This design was run with modified .lib files in place of the original ASAP7 PDK's. Gate delays, capacitances and power were changed (see the excerpt below), so these are not the results of the original ASAP7. The PDK's .lef, .gds and wire RC files are unchanged.

===== config.mk =====
export PLATFORM = asap7
export DESIGN_NAME = jtpopeye_dma_flat
export DESIGN_NICKNAME = d
export VERILOG_FILES = /design/src/rtl/jtpopeye_dma_pkg.sv /design/src/rtl/jtpopeye_dma_if.sv /design/src/rtl/jtpopeye_dma.sv /design/src/flat_wrapper.sv
export SDC_FILE = /design/constraint.sdc
export NUM_CORES = 1
export LEC_CHECK = 0
export ABC_CLOCK_PERIOD_IN_PS = 361
export BUFFER_PORTS_ARGS = -buffer_cell BUFx2_ASAP7_75t_R
export CAP_MARGIN = 0
export CORE_ASPECT_RATIO = 1.25
export CORE_MARGIN = 1
export CORE_UTILIZATION = 55
export CORNER = WC
export CTS_CLUSTER_DIAMETER = 5
export CTS_CLUSTER_SIZE = 14
export DETAILED_ROUTE_END_ITERATION = 8
export PLACE_DENSITY = 0.86
export SYNTH_ARGS = -nofsm -noshare
export SYNTH_HDL_FRONTEND = slang
export SYNTH_SLANG_ARGS = --single-unit
export WC_NLDM_LIB_FILES = /design/modified/asap7sc7p5t_AO_RVT_SS_nldm_211120.lib /design/modified/asap7sc7p5t_INVBUF_RVT_SS_nldm_220122.lib /design/modified/asap7sc7p5t_OA_RVT_SS_nldm_211120.lib /design/modified/asap7sc7p5t_SIMPLE_RVT_SS_nldm_211120.lib /design/modified/asap7sc7p5t_SEQ_RVT_SS_nldm_220123.lib

===== constraint.sdc =====
# times in ps, capacitances in fF
create_clock -name clk -period 361 [get_ports clk]
set_input_delay 36.1 -clock clk [delete_from_list [all_inputs] [get_ports clk]]
set_output_delay 36.1 -clock clk [all_outputs]
set_load 2 [all_outputs]

===== src/rtl/jtpopeye_dma_pkg.sv =====
// Shared types and sizes for the Popeye sprite-RAM DMA initiator.
package jtpopeye_dma_pkg;

  localparam int unsigned DMA_AW  = 10;
  localparam int unsigned DMA_LEN = 1024;

  typedef enum logic [1:0] {
    IDLE,
    REQ,
    XFER,
    REL
  } dma_state_t;

endpackage


===== src/rtl/jtpopeye_dma_if.sv =====
// Main-board bus handshake, DMA RAM port and object-buffer write port.
interface jtpopeye_dma_if;
  import jtpopeye_dma_pkg::*;

  logic              busrq_n;
  logic              busak_n;
  logic              dma_cs;
  logic [DMA_AW-1:0] AD_DMA;
  logic [7:0]        DD_DMA;
  logic [DMA_AW-1:0] obj_addr;
  logic [7:0]        obj_data;
  logic              obj_we;

  modport master (
    output busrq_n, dma_cs, AD_DMA, obj_addr, obj_data, obj_we,
    input  busak_n, DD_DMA
  );

  modport slave (
    input  busrq_n, dma_cs, AD_DMA, obj_addr, obj_data, obj_we,
    output busak_n, DD_DMA
  );

endinterface


===== src/rtl/jtpopeye_dma.sv =====
// Copies main-board sprite RAM into the object buffer on every VB rising edge.
// Optional bus-request timeout: define JTPOPEYE_DMA_TIMEOUT_EN.
module jtpopeye_dma
  import jtpopeye_dma_pkg::*;
#(
  parameter int unsigned LEN    = DMA_LEN,
  parameter int unsigned RD_LAT = 2
`ifdef JTPOPEYE_DMA_TIMEOUT_EN
  , parameter int unsigned TIMEOUT = 4095
`endif
) (
  input  logic           clk,
  input  logic           rst,
  input  logic           cen,
  input  logic           VB,
  jtpopeye_dma_if.master bus,
  output logic           dma_busy,
  output logic           dma_abort
);

  localparam int unsigned       LW      = $clog2(RD_LAT + 2);
  localparam logic [LW-1:0]     LAT_END = LW'(RD_LAT);
  localparam logic [DMA_AW-1:0] LAST    = DMA_AW'(LEN - 1);

  dma_state_t    st;
  logic          VBl;
  logic          trig;
  logic [LW-1:0] lat;

`ifdef JTPOPEYE_DMA_TIMEOUT_EN
  localparam int unsigned   TW     = $clog2(TIMEOUT + 1);
  localparam logic [TW-1:0] TO_END = TW'(TIMEOUT - 1);
  logic [TW-1:0] to_cnt;
`endif

  assign trig = VB & ~VBl;

  always_ff @(posedge clk or posedge rst) begin
    if (rst) begin
      st           <= IDLE;
      VBl          <= 1'b0;
      lat          <= '0;
      bus.busrq_n  <= 1'b1;
      bus.dma_cs   <= 1'b0;
      bus.AD_DMA   <= '0;
      bus.obj_addr <= '0;
      bus.obj_data <= '0;
      bus.obj_we   <= 1'b0;
      dma_busy     <= 1'b0;
      dma_abort    <= 1'b0;
`ifdef JTPOPEYE_DMA_TIMEOUT_EN
      to_cnt       <= '0;
`endif
    end else begin
      VBl        <= VB;
      bus.obj_we <= 1'b0;
      dma_abort  <= 1'b0;
      case (st)
        IDLE: begin
          // Only the trigger matters here; busak_n changes are ignored.
          if (trig) begin
            st          <= REQ;
            bus.busrq_n <= 1'b0;
            dma_busy    <= 1'b1;
`ifdef JTPOPEYE_DMA_TIMEOUT_EN
            to_cnt      <= '0;
`endif
          end
        end
        REQ: begin
          if (cen) begin
            if (!bus.busak_n) begin
              st         <= XFER;
              bus.dma_cs <= 1'b1;
              bus.AD_DMA <= '0;
              lat        <= '0;
            end
`ifdef JTPOPEYE_DMA_TIMEOUT_EN
            else if (to_cnt == TO_END) begin
              st          <= IDLE;
              bus.busrq_n <= 1'b1;
              dma_busy    <= 1'b0;
              dma_abort   <= 1'b1;
            end else begin
              to_cnt <= to_cnt + 1'b1;
            end
`endif
          end
        end
        XFER: begin
          if (bus.busak_n) begin
            // Bus lost: drop the request, keep whatever was already written.
            st          <= IDLE;
            bus.busrq_n <= 1'b1;
            bus.dma_cs  <= 1'b0;
            dma_busy    <= 1'b0;
            dma_abort   <= 1'b1;
          end else if (lat != LAT_END) begin
            lat <= lat + 1'b1;
          end else begin
            lat          <= '0;
            bus.obj_we   <= 1'b1;
            bus.obj_addr <= bus.AD_DMA;
            bus.obj_data <= bus.DD_DMA;
            bus.AD_DMA   <= bus.AD_DMA + 1'b1;
            if (bus.AD_DMA == LAST) st <= REL;
          end
        end
        REL: begin
          bus.busrq_n <= 1'b1;
          bus.dma_cs  <= 1'b0;
          if (bus.busak_n) begin
            st       <= IDLE;
            dma_busy <= 1'b0;
          end
        end
        default: st <= IDLE;
      endcase
    end
  end

endmodule


===== src/flat_wrapper.sv =====
// flat-port wrapper written by rule: the top's interface ports become plain ports
module jtpopeye_dma_flat import jtpopeye_dma_pkg::*;
#(
  parameter int unsigned LEN    = DMA_LEN,
  parameter int unsigned RD_LAT = 2

)
  (clk, rst, cen, VB, dma_busy, dma_abort, bus_busrq_n, bus_dma_cs, bus_AD_DMA, bus_obj_addr, bus_obj_data, bus_obj_we, bus_busak_n, bus_DD_DMA);
  jtpopeye_dma_if bus_i ();
  input  logic clk;
  input  logic rst;
  input  logic cen;
  input  logic VB;
  output logic dma_busy;
  output logic dma_abort;
  output wire logic [$bits(bus_i.busrq_n)-1:0] bus_busrq_n;
  output wire logic [$bits(bus_i.dma_cs)-1:0] bus_dma_cs;
  output wire logic [$bits(bus_i.AD_DMA)-1:0] bus_AD_DMA;
  output wire logic [$bits(bus_i.obj_addr)-1:0] bus_obj_addr;
  output wire logic [$bits(bus_i.obj_data)-1:0] bus_obj_data;
  output wire logic [$bits(bus_i.obj_we)-1:0] bus_obj_we;
  input wire logic [$bits(bus_i.busak_n)-1:0] bus_busak_n;
  input wire logic [$bits(bus_i.DD_DMA)-1:0] bus_DD_DMA;
  assign bus_busrq_n = bus_i.busrq_n;
  assign bus_dma_cs = bus_i.dma_cs;
  assign bus_AD_DMA = bus_i.AD_DMA;
  assign bus_obj_addr = bus_i.obj_addr;
  assign bus_obj_data = bus_i.obj_data;
  assign bus_obj_we = bus_i.obj_we;
  assign bus_i.busak_n = bus_busak_n;
  assign bus_i.DD_DMA = bus_DD_DMA;
  jtpopeye_dma #(.LEN(LEN), .RD_LAT(RD_LAT)) u_core (.clk(clk), .rst(rst), .cen(cen), .VB(VB), .bus(bus_i), .dma_busy(dma_busy), .dma_abort(dma_abort));
endmodule

===== asap7_excerpts/config.mk =====
# From asap7/config.mk (excerpt)
# The design's config.mk overrides what is set with ?=.
export DONT_USE_CELLS          = *x1p*_ASAP7* *xp*_ASAP7*
export DONT_USE_CELLS          += SDF* ICG*
export IO_PLACER_H             ?= M4
export IO_PLACER_V             ?= M5
export MIN_ROUTING_LAYER       ?= M2
export MIN_CLK_ROUTING_LAYER   ?= M4
export MAX_ROUTING_LAYER       ?= M7

===== asap7_excerpts/tech.lef =====
# From asap7/lef/asap7_tech_1x_201209.lef (excerpt)
LAYER M2
  TYPE ROUTING ;
  DIRECTION HORIZONTAL ;
  WIDTH 0.018 ;
  PITCH 0.045 0.036 ;
END M2
LAYER M3
  TYPE ROUTING ;
  DIRECTION VERTICAL ;
  PITCH 0.036 ;
  WIDTH 0.018 ;
END M3
LAYER M4
  TYPE ROUTING ;
  DIRECTION HORIZONTAL ;
  PITCH 0.048 ;
  WIDTH 0.024 ;
END M4
LAYER M5
  TYPE ROUTING ;
  DIRECTION VERTICAL ;
  PITCH 0.048 ;
  WIDTH 0.024 ;
END M5
LAYER M6
  TYPE ROUTING ;
  DIRECTION HORIZONTAL ;
  PITCH 0.064 ;
  WIDTH 0.032 ;
END M6
LAYER M7
  TYPE ROUTING ;
  DIRECTION VERTICAL ;
  PITCH 0.064 ;
  WIDTH 0.032 ;
  TYPE ROUTING ;
  DIRECTION VERTICAL ;
END M7
# From asap7/lef/asap7sc7p5t_28_R_1x_220121a.lef (excerpt)
SITE asap7sc7p5t
  CLASS CORE ;
  SIZE 0.054 BY 0.270 ;
END asap7sc7p5t

===== asap7_excerpts/setRC.tcl =====
# From asap7/setRC.tcl (excerpt)
# kohm/um and fF/um, for estimates until the routed wires are extracted.
set_layer_rc -layer M2 -resistance 4.62311E-02 -capacitance 1.84542E-01
set_layer_rc -layer M3 -resistance 3.63251E-02 -capacitance 1.53955E-01
set_layer_rc -layer M4 -resistance 2.03083E-02 -capacitance 1.89434E-01
set_layer_rc -layer M5 -resistance 1.93005E-02 -capacitance 1.71593E-01
set_layer_rc -layer M6 -resistance 1.18619E-02 -capacitance 1.76146E-01
set_layer_rc -layer M7 -resistance 1.25311E-02 -capacitance 1.47030E-01
set_wire_rc -signal -resistance 3.23151E-02 -capacitance 1.73323E-01
set_wire_rc -clock -resistance 5.13971E-02 -capacitance 1.44549E-01

===== asap7_excerpts/modified/cells.lib =====
/* Modified .lib (not the original ASAP7 values) */
/* Excerpt of the modified library that the flow read. It holds, for a selection of cell families,
   the type with the most instances after synthesis of the first run. It also covers part of the
   worst setup path after layout of the first run. Delay tables are given for some arcs of that
   path, cut to the rows and columns near its slews and loads. Where several tables fit an arc's
   edges, the slowest sets its delay; tables that set no delay on this path are left out. Further
   tables are examples, with their first few index points only. All files have the units and
   conditions of the first. Everything else is left out. */
/* /design/modified/asap7sc7p5t_AO_RVT_SS_nldm_211120.lib (modified) */
library (asap7sc7p5t_AO_RVT_SS_nldm_211120) {
  delay_model : table_lookup;
  capacitive_load_unit (1,ff);
  leakage_power_unit : "1pW";
  time_unit : "1ps";
  voltage_unit : "1V";
  nom_voltage : 0.63;
  lu_table_template (delay_template_7x7_x1) {
    variable_1 : input_net_transition;
    variable_2 : total_output_net_capacitance;
  }
  cell (AO21x1_ASAP7_75t_R) {
    area : 0.08748;
    leakage_power () {
      value : 2824.16;
    }
    pin (Y) {
      direction : output;
      function : "(A1 * A2) + (B)";
      max_capacitance : 46.08;
      timing () {
        related_pin : "A2";
        timing_sense : positive_unate;
        timing_type : combinational;
        cell_rise (delay_template_7x7_x1) {
          index_1 ("20, 40");
          index_2 ("0.72, 1.44");
          values ( \
            "31.8547, 37.5311", \
            "37.9327, 43.6616" \
          );
        }
      }
    }
    pin (A1) {
      direction : input;
      capacitance : 0.607117;
      rise_capacitance : 0.607117;
      fall_capacitance : 0.598331;
    }
    pin (A2) {
      direction : input;
      capacitance : 0.623337;
      rise_capacitance : 0.623057;
      fall_capacitance : 0.623337;
    }
    pin (B) {
      direction : input;
      capacitance : 0.624386;
      rise_capacitance : 0.619902;
      fall_capacitance : 0.624386;
    }
  }
}
/* /design/modified/asap7sc7p5t_INVBUF_RVT_SS_nldm_220122.lib (modified) */
library (asap7sc7p5t_INVBUF_RVT_SS_nldm_211120) {
  lu_table_template (delay_template_7x7_x1) {
    variable_1 : input_net_transition;
    variable_2 : total_output_net_capacitance;
  }
  power_lut_template (power_template_7x7_x1) {
    variable_1 : input_transition_time;
    variable_2 : total_output_net_capacitance;
  }
  cell (BUFx3_ASAP7_75t_R) {
    area : 0.08748;
    leakage_power () {
      value : 6478.07;
    }
    pin (Y) {
      direction : output;
      function : "A";
      max_capacitance : 92.16;
      timing () {
        related_pin : "A";
        timing_sense : positive_unate;
        timing_type : combinational;
        cell_rise (delay_template_7x7_x1) {
          index_1 ("5, 10, 20");
          index_2 ("1.44, 2.88");
          values ( \
            "20.7478, 24.3718", \
            "22.4494, 26.058", \
            "26.0574, 29.642" \
          );
        }
      }
    }
    pin (A) {
      direction : input;
      capacitance : 0.564199;
      rise_capacitance : 0.56415;
      fall_capacitance : 0.564199;
    }
  }
  cell (INVx1_ASAP7_75t_R) {
    area : 0.04374;
    leakage_power () {
      value : 1378.96;
    }
    pin (Y) {
      direction : output;
      function : "!A";
      max_capacitance : 46.08;
      internal_power () {
        related_pin : "A";
        rise_power (power_template_7x7_x1) {
          index_1 ("5, 10");
          index_2 ("0.72, 1.44");
          values ( \
            "0.0949196, 0.0963849", \
            "0.0922062, 0.0942948" \
          );
        }
      }
    }
    pin (A) {
      direction : input;
      capacitance : 0.798697;
      rise_capacitance : 0.798697;
      fall_capacitance : 0.797795;
    }
  }
  cell (INVx3_ASAP7_75t_R) {
    area : 0.0729;
    pin (Y) {
      direction : output;
      function : "!A";
      max_capacitance : 92.16;
      timing () {
        related_pin : "A";
        timing_sense : negative_unate;
        timing_type : combinational;
        cell_rise (delay_template_7x7_x1) {
          index_1 ("40, 80");
          index_2 ("1.44, 2.88, 5.76");
          values ( \
            "16.8408, 22.2398, 30.3679", \
            "21.9599, 29.4564, 40.9367" \
          );
        }
      }
    }
    pin (A) {
      direction : input;
      capacitance : 2.26619;
      rise_capacitance : 2.26619;
      fall_capacitance : 2.26292;
    }
  }
}
/* /design/modified/asap7sc7p5t_OA_RVT_SS_nldm_211120.lib (modified) */
library (asap7sc7p5t_OA_RVT_SS_nldm_211120) {
  lu_table_template (delay_template_7x7_x1) {
    variable_1 : input_net_transition;
    variable_2 : total_output_net_capacitance;
  }
  power_lut_template (power_template_7x7_x1) {
    variable_1 : input_transition_time;
    variable_2 : total_output_net_capacitance;
  }
  cell (OA211x2_ASAP7_75t_R) {
    area : 0.11664;
    pin (Y) {
      direction : output;
      function : "(A1 * B * C) + (A2 * B * C)";
      max_capacitance : 92.16;
      timing () {
        related_pin : "B";
        timing_sense : positive_unate;
        timing_type : combinational;
        when : "(A1 * !A2 * C)";
        cell_rise (delay_template_7x7_x1) {
          index_1 ("5, 10, 20");
          index_2 ("1.44, 2.88");
          values ( \
            "38.8606, 45.3558", \
            "40.259, 46.7814", \
            "42.9015, 49.4173" \
          );
        }
      }
    }
    pin (A1) {
      direction : input;
      capacitance : 0.443468;
      rise_capacitance : 0.441053;
      fall_capacitance : 0.443468;
    }
    pin (A2) {
      direction : input;
      capacitance : 0.471775;
      rise_capacitance : 0.471775;
      fall_capacitance : 0.471334;
    }
    pin (B) {
      direction : input;
      capacitance : 0.357643;
      rise_capacitance : 0.357643;
      fall_capacitance : 0.352736;
    }
    pin (C) {
      direction : input;
      capacitance : 0.367653;
      rise_capacitance : 0.367653;
      fall_capacitance : 0.360904;
    }
  }
  cell (OA21x2_ASAP7_75t_R) {
    area : 0.10206;
    leakage_power () {
      value : 6089.46;
    }
    pin (Y) {
      direction : output;
      function : "(A1 * B) + (A2 * B)";
      max_capacitance : 92.16;
      internal_power () {
        related_pin : "B";
        when : "(!A1 * A2)";
        rise_power (power_template_7x7_x1) {
          index_1 ("5, 10, 20");
          index_2 ("1.44, 2.88");
          values ( \
            "0.0770862, 0.0804726", \
            "0.0760077, 0.0792747", \
            "0.074186, 0.0771445" \
          );
        }
      }
    }
    pin (A1) {
      direction : input;
      capacitance : 0.502745;
      rise_capacitance : 0.498164;
      fall_capacitance : 0.502745;
    }
    pin (A2) {
      direction : input;
      capacitance : 0.532066;
      rise_capacitance : 0.532066;
      fall_capacitance : 0.531302;
    }
    pin (B) {
      direction : input;
      capacitance : 0.520976;
      rise_capacitance : 0.520976;
      fall_capacitance : 0.515036;
    }
  }
}
/* /design/modified/asap7sc7p5t_SIMPLE_RVT_SS_nldm_211120.lib (modified) */
library (asap7sc7p5t_SIMPLE_RVT_SS_nldm_211120) {
  lu_table_template (delay_template_7x7_x1) {
    variable_1 : input_net_transition;
    variable_2 : total_output_net_capacitance;
  }
  cell (AND3x1_ASAP7_75t_R) {
    area : 0.08748;
    leakage_power () {
      value : 2578.34;
    }
    pin (Y) {
      direction : output;
      function : "(A * B * C)";
      max_capacitance : 46.08;
    }
    pin (A) {
      direction : input;
      capacitance : 0.603535;
      rise_capacitance : 0.601751;
      fall_capacitance : 0.603535;
    }
    pin (B) {
      direction : input;
      capacitance : 0.562246;
      rise_capacitance : 0.562246;
      fall_capacitance : 0.552182;
    }
    pin (C) {
      direction : input;
      capacitance : 0.561377;
      rise_capacitance : 0.561377;
      fall_capacitance : 0.549369;
    }
  }
  cell (AND4x1_ASAP7_75t_R) {
    area : 0.10206;
    pin (Y) {
      direction : output;
      function : "(A * B * C * D)";
      max_capacitance : 46.08;
      timing () {
        related_pin : "A";
        timing_sense : positive_unate;
        timing_type : combinational;
        cell_rise (delay_template_7x7_x1) {
          index_1 ("40, 80, 160");
          index_2 ("0.72, 1.44, 2.88, 5.76");
          values ( \
            "33.8626, 38.3586, 45.9733, 59.7358", \
            "40.6735, 45.3206, 53.1194, 66.9442", \
            "50.6038, 55.3342, 63.24, 77.1309" \
          );
        }
      }
    }
    pin (A) {
      direction : input;
      capacitance : 0.608367;
      rise_capacitance : 0.607643;
      fall_capacitance : 0.608367;
    }
    pin (B) {
      direction : input;
      capacitance : 0.562035;
      rise_capacitance : 0.562035;
      fall_capacitance : 0.552345;
    }
    pin (C) {
      direction : input;
      capacitance : 0.55804;
      rise_capacitance : 0.55804;
      fall_capacitance : 0.546665;
    }
    pin (D) {
      direction : input;
      capacitance : 0.579129;
      rise_capacitance : 0.579129;
      fall_capacitance : 0.566282;
    }
  }
  cell (NAND2x1_ASAP7_75t_R) {
    area : 0.08748;
    leakage_power () {
      value : 2151.99;
    }
    pin (Y) {
      direction : output;
      function : "(!A) + (!B)";
      max_capacitance : 46.08;
      timing () {
        related_pin : "A";
        timing_sense : negative_unate;
        timing_type : combinational;
        cell_rise (delay_template_7x7_x1) {
          index_1 ("5, 10, 20");
          index_2 ("0.72, 1.44, 2.88");
          values ( \
            "9.35964, 12.3275, 18.138", \
            "10.3877, 13.381, 19.2157", \
            "12.5998, 15.5749, 21.4098" \
          );
        }
      }
    }
    pin (A) {
      direction : input;
      capacitance : 1.25786;
      rise_capacitance : 1.25786;
      fall_capacitance : 1.21369;
    }
    pin (B) {
      direction : input;
      capacitance : 1.25724;
      rise_capacitance : 1.25712;
      fall_capacitance : 1.25724;
    }
  }
  cell (NOR2x1_ASAP7_75t_R) {
    area : 0.08748;
    leakage_power () {
      value : 2853.84;
    }
    pin (Y) {
      direction : output;
      function : "(!A * !B)";
      max_capacitance : 46.08;
      timing () {
        related_pin : "A";
        timing_sense : negative_unate;
        timing_type : combinational;
        cell_rise (delay_template_7x7_x1) {
          index_1 ("5, 10");
          index_2 ("0.72, 1.44, 2.88");
          values ( \
            "13.9447, 18.5948, 27.7935", \
            "15.5768, 20.2614, 29.4979" \
          );
        }
      }
    }
    pin (A) {
      direction : input;
      capacitance : 0.977813;
      rise_capacitance : 0.949616;
      fall_capacitance : 0.977813;
    }
    pin (B) {
      direction : input;
      capacitance : 0.99388;
      rise_capacitance : 0.99388;
      fall_capacitance : 0.992088;
    }
  }
  cell (OR2x2_ASAP7_75t_R) {
    area : 0.08748;
    leakage_power () {
      value : 2849.79;
    }
    pin (Y) {
      direction : output;
      function : "(A) + (B)";
      max_capacitance : 92.16;
      timing () {
        related_pin : "A";
        timing_sense : positive_unate;
        timing_type : combinational;
        cell_rise (delay_template_7x7_x1) {
          index_1 ("5, 10, 20");
          index_2 ("1.44, 2.88");
          values ( \
            "16.1679, 19.4566", \
            "17.335, 20.6206", \
            "19.5464, 22.8235" \
          );
        }
      }
    }
    pin (A) {
      direction : input;
      capacitance : 0.648057;
      rise_capacitance : 0.636561;
      fall_capacitance : 0.648057;
    }
    pin (B) {
      direction : input;
      capacitance : 0.666945;
      rise_capacitance : 0.666945;
      fall_capacitance : 0.665567;
    }
  }
  cell (TIEHIx1_ASAP7_75t_R) {
    area : 0.04374;
    leakage_power () {
      value : 1.65892;
    }
    pin (H) {
      direction : output;
      function : "1";
    }
  }
  cell (XNOR2x2_ASAP7_75t_R) {
    area : 0.16038;
    leakage_power () {
      value : 5018.34;
    }
    pin (Y) {
      direction : output;
      function : "(A * B) + (!A * !B)";
      max_capacitance : 92.16;
      timing () {
        related_pin : "A";
        timing_sense : positive_unate;
        timing_type : combinational;
        when : "B";
        cell_rise (delay_template_7x7_x1) {
          index_1 ("5, 10");
          index_2 ("1.44, 2.88, 5.76");
          values ( \
            "30.6146, 36.2645, 46.0266", \
            "31.8851, 37.5371, 47.3001" \
          );
        }
      }
    }
    pin (A) {
      direction : input;
      capacitance : 1.14578;
      rise_capacitance : 1.14475;
      fall_capacitance : 1.14578;
    }
    pin (B) {
      direction : input;
      capacitance : 1.09066;
      rise_capacitance : 1.09066;
      fall_capacitance : 0.982533;
    }
  }
}
/* /design/modified/asap7sc7p5t_SEQ_RVT_SS_nldm_220123.lib (modified) */
library (asap7sc7p5t_SEQ_RVT_SS_nldm_220123) {
  lu_table_template (delay_template_7x7) {
    variable_1 : input_net_transition;
    variable_2 : total_output_net_capacitance;
  }
  power_lut_template (passive_power_template_7x1) {
    variable_1 : input_transition_time;
  }
  cell (DFFASRHQNx1_ASAP7_75t_R) {
    area : 0.37908;
    leakage_power () {
      value : 4484.92;
    }
    pin (QN) {
      direction : output;
      function : "IQN";
      max_capacitance : 46.08;
      timing () {
        related_pin : "CLK";
        timing_sense : non_unate;
        timing_type : rising_edge;
        cell_fall (delay_template_7x7) {
          index_1 ("40, 80");
          index_2 ("5.76, 11.52");
          values ( \
            "91.7083, 113.629", \
            "99.1278, 121.052" \
          );
        }
      }
    }
    pin (CLK) {
      direction : input;
      capacitance : 0.564177;
      rise_capacitance : 0.564177;
      fall_capacitance : 0.563415;
      internal_power () {
        when : "(!D * !RESETN * !SETN * !QN)";
        rise_power (passive_power_template_7x1) {
          index_1 ("5, 10, 20");
          values ( \
            "0.176182, 0.174878, 0.172811" \
          );
        }
      }
    }
    pin (D) {
      direction : input;
      capacitance : 0.686154;
      rise_capacitance : 0.686154;
      fall_capacitance : 0.678201;
    }
    pin (RESETN) {
      direction : input;
      capacitance : 0.915233;
      rise_capacitance : 0.915233;
      fall_capacitance : 0.911386;
    }
    pin (SETN) {
      direction : input;
      capacitance : 1.33433;
      rise_capacitance : 1.33433;
      fall_capacitance : 1.33367;
    }
    ff (IQN,IQNN) {
      clear : "!SETN";
      clocked_on : "CLK";
      next_state : "!D";
      preset : "!RESETN";
    }
  }
}

(results with the modified .lib)
### Use of the excerpt's cells after synthesis of the first run

Cells by type:

| library cell | number | area of all instances (um2) |
|---|---|---|
| DFFASRHQNx1 | 38 | 14.405 |
| INVx1 | 37 | 1.618 |
| OA21x2 | 24 | 2.449 |
| NAND2x1 | 13 | 1.137 |
| OR2x2 | 8 | 0.700 |
| AO21x1 | 7 | 0.612 |
| OA211x2 | 6 | 0.700 |
| AND3x1 | 5 | 0.437 |
| BUFx3 | 5 | 0.437 |
| NOR2x1 | 4 | 0.350 |
| INVx3 | 2 | 0.146 |
| XNOR2x2 | 1 | 0.160 |
| AND4x1 | 1 | 0.102 |
| TIEHIx1 | 1 | 0.044 |
| other types (15) | 43 | 5.088 |
| total | 195 | 28.387 |

### Slew, load and delay along the final worst setup path of the first run

Extracted parasitics: loads include the wires, and delays are computed at the effective capacitance, not at the whole load.

| launch | value |
|---|---|
| path kind | reg-to-reg |
| launch clock arrival | 76.6 ps |

Arc by arc:

| library cell | timing arc | edges | wire delay to the input (ps) | input slew (ps) | fanout | load capacitance (fF) | cell delay (ps) |
|---|---|---|---|---|---|---|---|
| DFFASRHQNx1 | CLK->QN | rise->fall | 0.0 | 55.7 | 8 | 7.40 | 100.5 |
| INVx3 | A->Y | fall->rise | 0.7 | 71.1 | 6 | 4.58 | 34.0 |
| AND4x1 | A->Y | rise->rise | 0.4 | 42.9 | 3 | 2.16 | 42.6 |
| OA211x2 | A2->Y | rise->rise | 0.1 | 30.6 | 3 | 3.25 | 52.6 |
| AO21x1 | A2->Y | rise->rise | 0.2 | 35.8 | 1 | 0.44 | 34.4 |
| OA211x2 | B->Y | rise->rise | 0.0 | 15.1 | 1 | 0.89 | 39.1 |

| at the end point | value |
|---|---|
| arrival | 381.5 ps |
| required time | 417.4 ps |
| slack | 35.9 ps |

(results with the modified .lib)
==> flow_summary_export.csv, run 1 <==
group,metric,value,unit
layout,seqCellArea,14.4,um2
detailed_routing,average_routed_wire_per_standard_cell,1.39,um
run,maxCapViolCount,0,
synthesis,synth-seq-area-share,50.7,%
synthesis,syn-instance-count,195,
timing,final_min_period_over_clock_period,90.1,%
setup_path,cp_max_stage_cell,"DFFASRHQNx1",
timing,tightest_slew_margin_relative_to_the_limit,52.2,%
detailed_routing,dr_wl_m4,50,um
setup_path,cp_slowest_stage_delay,101,ps
global_route,grt_util_all_layers,7.33,%
layout,multi_input_area,9.72,um2
power_and_ir_drop,power.leakage,601,nW
detailed_routing,ant_nets,0,
clock_tree,clockBufferDepth,2,
floorplanning,io_pins,46,
detailed_routing,routed_wl,477,um
timing,worst_clock_skew,8.92,ps
timing,unrepaired_setup_endpoints_after_global_routing,"no",
setup_path,cp_cell_sequence,"INVx3 > AND4x1 > OA211x2 > AO21x1 > OA211x2",
setup_path,path_common_cell,"OA211x2",
place,gpl.final_weighted_congestion,0.496,
detailed_routing,routedLengthm2,158,um
detailed_routing,drt_pass1_iterations,4,
detailed_routing,detailedRoute.firstIterationViolations,31,
global_route,grt_max_degree,30,
clock_tree,clk-insertion-delay-late,78,ps
timing,tns,0,ps
timing,drv_slew,0,
clock_tree,cts_made_buffers,5,
place,placement.io_buffers,45,
timing,report.final.hold_viol_count,0,
floorplanning,die_area,84.5,um2
setup_path,max_fanout_on_critical_path,8,
clock_tree,cts_clk_pin_slew_worst_paths,56,ps
power_and_ir_drop,pwr_density_cell,10500,mW/mm2
layout,layout_common_cells,"BUFx2 (62), DFFASRHQNx1 (38), TIEHIx1 (38), INVx1 (36), OA21x2 (24)",
synthesis,synthesis.yosys.warnings,1,
layout,filler_cell_count,254,
synthesis,postSynthAreaPerCell,0.146,um2
clock_tree,post_cts_repair_setup_buffers,0,
power_and_ir_drop,ir_worst_vdd,0.00265,V
clock_tree,ctsRootBufferMaster,"BUFx2",
outcome,run_status,"complete, no violations",
layout,design.final.nets,297,
detailed_routing,drcViolationCount,0,
synthesis,yosysUniqueCellTypes,29,
timing,worst-slew-pin-transition,153,ps
synthesis,synth_seq_cells,38,
setup_path,crit_required,417,ps
floorplanning,fp.coreArea,49.9,um2
power_and_ir_drop,post-layout-total-power,0.362,mW
clock_tree,cts_num_sinks,38,
floorplanning,die-width,8.43,um
floorplanning,die-height,10.0,um
worst_hold_path,holdCritPathClass,"in2reg",
layout,layout.cells.most_common,"BUFx2",
setup_path,crit_type,"reg2reg",
place,detailed_place_hpwl,364,um
timing,fmax,3080,MHz
setup_path,timing.critical_path.from_type,"flip-flop",
clock_tree,htree_num_levels,2,
global_route,via_count_of_the_first_global_routing_pass,1875,
layout,antenna_diode_count,0,
setup_path,worst_ep_arrival_time,382,ps
detailed_routing,m3RoutedLength,241,um
timing,min_period,325,ps
timing,setup_viol,0,
global_route,grt-ovfl-total,0,
detailed_routing,vias_per_cell,5.56,
floorplanning,floorplan.initialDensity,56.9,%
detailed_routing,route.vias.total,1903,
floorplanning,floorplan.rows,29,
layout,post_route_cells_drive_above_1_share,41.2,%
clock_tree,cts_tree,"built",
layout,areaGrowthSynthToFinish,21.7,%
setup_path,worstSetupEndpointType,"flip-flop",
synthesis,post_synth_instance_area,28.4,um2
global_route,grt_pass1_wl,792,um
-- critical path: cells and delay by family (launching register included) --
kind                   cells  cell delay, ps
DFF                        1             101
and+or+nand+nor            1              43
buffers and inverters      1              34
AOI/OAI and AO/OA          3             126
-- repair_timing --
item | in CTS | in global routing
resized for setup | 0 | 0
endpoints found under the hold margin | 8 | 5
hold buffers | 9 | 3
-- through the flow --
step	area (um2)	util, %	setup WS, ps	hold WS [ps]	std cells
after detailed placement	33.2	66.5	46.6	53.5	323
after CTS	34.3	68.8	38.4	0.00232	339
final	34.6	69.3	35.9	12.8	342
after global placement	33.2	66.5	49.4	53.1	323
after global routing	34.6	69.3	28.1	10.0	342
after floorplan	30.0	-	38.3	23.5	232
-- metal layers --
| layer | share of wire [%] | global-route usage, % | up-vias |
|---|---|---|---|
| M7 | 0 | 0 | - |
| M6 | 0 | 0 | 0 |
| M5 | 5.2 | 2.97 | 0 |
| M4 | 10 | 3.13 | 29 |
| M3 | 51 | 15.3 | 110 |
| M2 | 33 | 14.5 | 1013 |
| M1 | - | - | 751 |
-- cells in the mapped netlist --
cell | instances | area share [%]
INVx2 | 1 | 0.21
OAI22x1 | 1 | 0.51
AO21x1 | 7 | 2.2
BUFx2 | 5 | 1.3
AOI21x1 | 3 | 1.2
NAND3x1 | 1 | 0.56
TIEHIx1 | 1 | 0.15
BUFx6f | 3 | 1.5
XNOR2x2 | 1 | 0.56
OA211x2 | 6 | 2.5
NAND2x1 | 13 | 4.0
OAI21x1 | 4 | 1.6
AND5x1 | 2 | 0.82
BUFx3 | 5 | 1.5
AND4x1 | 1 | 0.36
AND3x1 | 5 | 1.5
AO32x1 | 1 | 0.41
BUFx12f | 4 | 3.7
INVx3 | 2 | 0.51
OR2x2 | 8 | 2.5
AOI22x1 | 1 | 0.51
NOR2x1 | 4 | 1.2
OR4x1 | 4 | 1.4
DFFASRHQNx1 | 38 | 51
INVx1 | 37 | 5.7
OR3x1 | 8 | 2.5
INVx5 | 1 | 0.36
OA21x2 | 24 | 8.6
AND2x2 | 4 | 1.2
-- registers in the layout (all words and copies together) (netlist names) --
signal / count
u_core.dma_abort: 1
u_core.bus.obj_addr: 10
u_core.bus.obj_data: 8
u_core.bus.busrq_n: 1
u_core.bus.obj_we: 1
u_core.dma_busy: 1
u_core.VBl: 1
u_core.bus.AD_DMA: 10
u_core.st: 2
u_core.bus.dma_cs: 1
u_core.lat: 2
-- power by group --
group	internal [mW]	leakage [nW]	total, mW	switching [mW]
clock network	0.00809	13.6	0.0439	0.0357
registers	0.121	97.4	0.152	0.0311
logic	0.0629	490	0.166	0.102
total	0.192	601	0.362	0.169
-- area by class of cell --
type                    instances  area share, %
well taps                      58           4.89
multi-input cells              98           28.1
clock inverters                 2          0.338
tie cells                      38           4.81
repair buffers                 62           13.5
clock buffers                   5           1.05
flip-flops and latches         38           41.7
inverters                      41           5.61
-- final timing paths --
| check | start | to | slack [ps] | depth (start not counted) |
|---|---|---|---|---|
| setup / recovery | u_core.st[1]$_DFFE_PP0P_ | u_core.bus.AD_DMA[2]$_DFFE_PP0P_ | 36 | 5 |
| hold / removal | bus_busak_n | u_core.dma_abort$_DFF_PP0_ | 13 | 3 |
| setup reg to reg | u_core.st[1]$_DFFE_PP0P_ | u_core.bus.AD_DMA[2]$_DFFE_PP0P_ | 36 | 5 |
| hold reg to reg | u_core.dma_busy$_DFFE_PP0P_ | u_core.dma_busy$_DFFE_PP0P_ | 68 | 1 |
| max in group asynchronous | rst | u_core.bus.AD_DMA[9]$_DFFE_PP0P_ | 217 | 4 |
| min in group asynchronous | rst | u_core.bus.obj_data[7]$_DFFE_PP0P_ | 26 | 3 |
-- logic make-up after synthesis --
kind of cell    count (synthesis)  share of synthesized area (%)
other cells                     1                          0.154
xor+xnor                        1                          0.565
compound gates                 47                           17.6
flops                          38                           50.7
buf+inv                        58                           14.8
simple gates                   50                           16.1
Power figures use the tool's default switching activity.
==> run 2, diff against run 1 <==
REMOVE_ABC_BUFFERS = 1   (was not set)
(results with the modified .lib)
==> run 2 against run 1 <==
Net effect:
- global-route usage rose by 0.28 points
- hold slack got worse by 2.8 ps
- design area hardly changed
- via count is 3.4% higher
- final cell count increased by 0.29%
- largest power group unchanged
==> flow_summary_export.csv, run 2 (synthesized netlist as in run 1, its figures left out) <==
group,metric,value,unit
timing,timing.final.ws_setup,23.3,ps
floorplanning,io_pins,46,
timing,fmax,2960,MHz
floorplanning,die-height,10.0,um
place,detailed_place_hpwl,375,um
floorplanning,die-width,8.43,um
outcome,run_status,"complete, no violations",
setup_path,worst_ep_arrival_time,396,ps
power_and_ir_drop,post-layout-total-power,0.362,mW
place,placement.io_buffers,45,
power_and_ir_drop,ir_worst_vdd,0.00229,V
timing,min_period,338,ps
layout,design.final.nets,298,
power_and_ir_drop,power.leakage,600,nW
setup_path,crit_required,420,ps
timing,report.final.hold_viol_count,0,
setup_path,r2r.worst_path.cells,5,
layout,layout_common_cells,"BUFx2 (63), DFFASRHQNx1 (38), TIEHIx1 (38), INVx1 (36), OA21x2 (24)",
layout,largestRegisters,"u_core.bus.AD_DMA: 10 flops, u_core.bus.obj_addr: 10 flops, u_core.bus.obj_data: 8 flops",
place,pre_cts_ws,35.5,ps
floorplanning,floorplan.rows,29,
timing,worst_clock_skew,9.73,ps
timing,drv_slew,0,
global_route,grt_max_degree,30,
worst_hold_path,hold_path_cells,3,
clock_tree,clockBufferDepth,2,
timing,final_min_period_over_clock_period,93.5,%
floorplanning,fp.coreArea,49.9,um2
detailed_routing,ant_nets,0,
setup_path,reg2reg_slack,23,ps
floorplanning,floorplan.initialDensity,56.9,%
timing,tightest_slew_margin_relative_to_the_limit,62.3,%
global_route,grt_util_all_layers,7.62,%
timing,tns,0,ps
place,post_dp_cell_area,33.1,um2
timing,unrepaired_setup_endpoints_after_global_routing,"no",
worst_hold_path,holdCritPathClass,"in2reg",
detailed_routing,detailedRoute.firstIterationViolations,28,
clock_tree,cts_num_sinks,38,
detailed_routing,drcViolationCount,0,
detailed_routing,routed_wl,496,um
clock_tree,htree_num_levels,2,
timing,final.hold.worst_slack,10.0,ps
clock_tree,cts_tree,"built",
global_route,grt-ovfl-total,0,
detailed_routing,average_routed_wire_per_standard_cell,1.45,um
layout,final_design_area_no_fill,34.6,um2
timing,worst-slew-pin-transition,121,ps
layout,areaGrowthSynthToFinish,21.8,%
clock_tree,ctsRootBufferMaster,"BUFx2",
place,gpl.final_weighted_congestion,0.494,
clock_tree,post_cts_repair_setup_buffers,0,
clock_tree,cts_clk_pin_slew_worst_paths,60,ps
setup_path,worstSetupEndpointType,"flip-flop",
layout,post_route_cells_drive_above_1_share,41.4,%
detailed_routing,drt_pass1_iterations,2,
timing,setup_viol,0,
setup_path,crit_type,"reg2reg",
detailed_routing,vias_per_cell,5.73,
floorplanning,die_area,84.5,um2
run,maxCapViolCount,0,
clock_tree,cts_made_buffers,5,
layout,antenna_diode_count,0,
layout,layout.cells.most_common,"BUFx2",
detailed_routing,route.vias.total,1967,
setup_path,max_fanout_on_critical_path,29,
global_route,grt_pass1_wl,791,um
setup_path,timing.critical_path.from_type,"flip-flop",
power_and_ir_drop,pwr_density_cell,10500,mW/mm2
global_route,via_count_of_the_first_global_routing_pass,1808,
clock_tree,clk-insertion-delay-late,80,ps
-- run 2: cell types whose count changed in the layout (fill, tap and decap cells not counted) --
cell    before  now
BUFx3        4    5
BUFx6f       1    0
BUFx2       62   63
-- run 2: worst paths after layout --
kind / to / startpoint
worst max-delay path: u_core.bus.obj_addr[6]$_DFFE_PP0P_ / u_core.st[0]$_DFFE_PP0P_
worst min-delay path: u_core.dma_abort$_DFF_PP0_ / bus_busak_n
worst max register to register: u_core.bus.obj_addr[6]$_DFFE_PP0P_ / u_core.st[0]$_DFFE_PP0P_
worst min register to register: u_core.lat[1]$_DFFE_PP0P_ / u_core.lat[0]$_DFFE_PP0P_
max in group asynchronous: u_core.bus.AD_DMA[8]$_DFFE_PP0P_ / rst
min in group asynchronous: u_core.bus.obj_data[6]$_DFFE_PP0P_ / rst
-- run 2: power breakdown --
group | internal (mW) | switching [mW]
Sequential | 0.121 | 0.0344
Combinational | 0.0621 | 0.0992
Clock | 0.00811 | 0.0370
Total | 0.191 | 0.171
-- run 2: worst max-delay path, stage by stage (launching register included) --
cell	delay, ps
DFFASRHQNx1	109
INVx3	26
OR3x1	37
OR3x1	42
INVx5	47
OA21x2	49
-- run 2: area by class of cell --
type,instances,area (um2)
tie,38,1.66
clock buffer,5,0.365
inverter,41,1.94
clock inverter,2,0.117
tap,58,1.69
multi-input combinational,98,9.72
sequential,38,14.4
timing repair buffer,63,4.67
fill,278,15.3
-- run 2: what timing repair did --
item | CTS | global route
hold buffers | 12 | 1
endpoints found under the hold margin | 19 | 1
resized for setup | 0 | 0
-- run 2: metal layers --
layer | routed length, um | vias to the layer above | track usage [%]
M1 | - | 753 | -
M2 | 147 | 1040 | 13.6
M3 | 265 | 131 | 16.8
M4 | 52 | 43 | 2.83
M5 | 30 | 0 | 3.95
M6 | 0 | 0 | 0
M7 | 0 | - | 0
-- run 2: per-stage QoR --
step,utilization [%],instances
floorplan,-,215
global placement,66.4,323
detailed placement,66.4,323
CTS,69.1,342
global route,69.3,343
finish,69.3,343
==> run 3, diff against run 2 <==
CORE_UTILIZATION = 35   (was 55)
PLACE_DENSITY = 0.62   (was 0.86)
(results with the modified .lib)
==> run 3 against run 2 <==
Net effect:
- non-clock buffer count increased by 2
- clock power increased by 19%
- design area increased by 2.4%
- sequential power about the same
- wire length increased by 1.6%
- via count decreased by 3.9%
- register-to-register slack improved by 16 ps
- clock skew about the same
- sequential share of layout area decreased by 0.98 points
- utilization decreased by 24 points
- hold slack improved by 0.96 ps
- largest cell class unchanged
==> flow_summary_export.csv, run 3 (synthesized netlist as in run 1, its figures left out) <==
group,metric,value,unit
setup_path,cp_cell_sequence,"INVx3 > AND4x1 > OA211x2 > AO21x1 > OA211x2",
timing,fmax,3110,MHz
setup_path,worst_ep_arrival_time,382,ps
clock_tree,cts_clk_pin_slew_worst_paths,64,ps
layout,layout_common_cells,"BUFx2 (62), DFFASRHQNx1 (38), TIEHIx1 (38), INVx1 (36), OA21x2 (24)",
clock_tree,htree_num_levels,2,
setup_path,path_common_cell,"OA211x2",
setup_path,timing.critical_path.from_type,"flip-flop",
global_route,grt_pass1_wl,848,um
layout,design.final.nets,300,
floorplanning,die-width,10.1,um
worst_hold_path,hold_path_cells,3,
clock_tree,cts_tree,"built",
clock_tree,clockBufferDepth,2,
setup_path,crit_required,421,ps
setup_path,r2r.worst_path.cells,5,
power_and_ir_drop,power.leakage,623,nW
place,placement.io_buffers,45,
timing,timing.final.ws_setup,39.7,ps
global_route,grt_util_all_layers,5.34,%
timing,drv_slew,0,
layout,post_route_cells_drive_above_1_share,42.0,%
place,gpl.final_weighted_congestion,0.508,
detailed_routing,detailedRoute.firstIterationViolations,25,
timing,unrepaired_setup_endpoints_after_global_routing,"no",
setup_path,crit_type,"reg2reg",
power_and_ir_drop,ir_worst_vdd,0.00217,V
timing,min_period,321,ps
place,detailed_place_hpwl,387,um
setup_path,cp_slowest_stage_delay,102,ps
floorplanning,io_pins,46,
timing,worst-slew-pin-transition,146,ps
clock_tree,clk-insertion-delay-late,80,ps
timing,tightest_slew_margin_relative_to_the_limit,54.5,%
floorplanning,die-height,12.1,um
setup_path,cp_max_stage_cell,"DFFASRHQNx1",
clock_tree,cts_made_buffers,5,
setup_path,worstSetupEndpointType,"flip-flop",
floorplanning,floorplan.rows,36,
detailed_routing,ant_nets,0,
detailed_routing,vias_per_cell,5.25,
timing,final_min_period_over_clock_period,89.0,%
clock_tree,cts-resized-gates,0,
setup_path,reg2reg_slack,40,ps
layout,layout.cells.most_common,"BUFx2",
global_route,via_count_of_the_first_global_routing_pass,1863,
detailed_routing,drcViolationCount,0,
layout,areaGrowthSynthToFinish,24.7,%
layout,antenna_diode_count,0,
setup_path,max_fanout_on_critical_path,8,
floorplanning,die_area,121,um2
detailed_routing,route.vias.total,1890,
floorplanning,floorplan.initialDensity,36.5,%
timing,worst_clock_skew,9.71,ps
global_route,grt_max_degree,30,
global_route,grt-ovfl-total,0,
clock_tree,cts_num_sinks,38,
run,maxCapViolCount,0,
power_and_ir_drop,pwr_density_cell,10500,mW/mm2
floorplanning,fp.coreArea,77.7,um2
timing,setup_viol,0,
detailed_routing,average_routed_wire_per_standard_cell,1.40,um
timing,final.hold.worst_slack,11.0,ps
timing,tns,0,ps
detailed_routing,routed_wl,504,um
outcome,run_status,"complete, no violations",
power_and_ir_drop,post-layout-total-power,0.371,mW
clock_tree,ctsRootBufferMaster,"BUFx2",
detailed_routing,drt_pass1_iterations,3,
worst_hold_path,holdCritPathClass,"in2reg",
place,pre_cts_ws,43.2,ps
layout,largestRegisters,"u_core.bus.AD_DMA: 10 flops, u_core.bus.obj_addr: 10 flops, u_core.bus.obj_data: 8 flops",
timing,report.final.hold_viol_count,0,
-- run 3: per-layer routing --
metal / share of wire (%) / wire length, um / track usage [%] / vias to the layer above
M1: - / - / - / 758
M2: 36 / 183 / 11.0 / 1018
M3: 51 / 259 / 11.1 / 89
M4: 8.9 / 45 / 2.18 / 25
M5: 3.4 / 17 / 1.77 / 0
M6: 0 / 0 / 0 / 0
M7: 0 / 0 / 0 / -
-- run 3: repair_timing --
| item | CTS | global route |
|---|---|---|
| hold buffers | 12 | 0 |
| setup buffers | 0 | 0 |
| hold endpoints to repair | 17 | 0 |
-- run 3: stage by stage --
stage	instances	utilization [%]	instance area [um2]
global route	360	45.6	35.4
floorplan	215	-	27.7
CTS	360	45.6	35.4
global placement	340	43.5	33.8
finish	360	45.6	35.4
detailed placement	340	43.5	33.8
-- run 3: final timing paths --
check | from | end
min in group asynchronous | rst | u_core.bus.obj_we$_DFF_PP0_
min reg2reg | u_core.dma_busy$_DFFE_PP0P_ | u_core.dma_busy$_DFFE_PP0P_
max | u_core.st[1]$_DFFE_PP0P_ | u_core.bus.AD_DMA[2]$_DFFE_PP0P_
max reg2reg | u_core.st[1]$_DFFE_PP0P_ | u_core.bus.AD_DMA[2]$_DFFE_PP0P_
max in group asynchronous | rst | u_core.bus.obj_addr[4]$_DFFE_PP0P_
min | bus_busak_n | u_core.dma_abort$_DFF_PP0_
-- run 3: report_power, final --
part	leakage (nW)	internal [mW]	switching, mW
combinational	501	0.0629	0.102
clock	24.7	0.0146	0.0389
sequential	97.4	0.121	0.0313
-- run 3: cell type report --
class	instances	area, um2
Tie cell	38	1.66
Sequential cell	38	14.4
Clock inverter	2	0.146
Timing Repair Buffer	65	4.86
Tap cell	72	2.10
Fill cell	416	42.3
Inverter	41	1.94
Multi-Input combinational cell	98	9.72
Clock buffer	6	0.569
-- run 3: critical path, delay by kind of cell, from the launching register on --
family                 cells  cell delay [ps]
AOI/OAI and AO/OA          3              125
and+or+nand+nor            1               42
DFF                        1              102
buffers and inverters      1               33
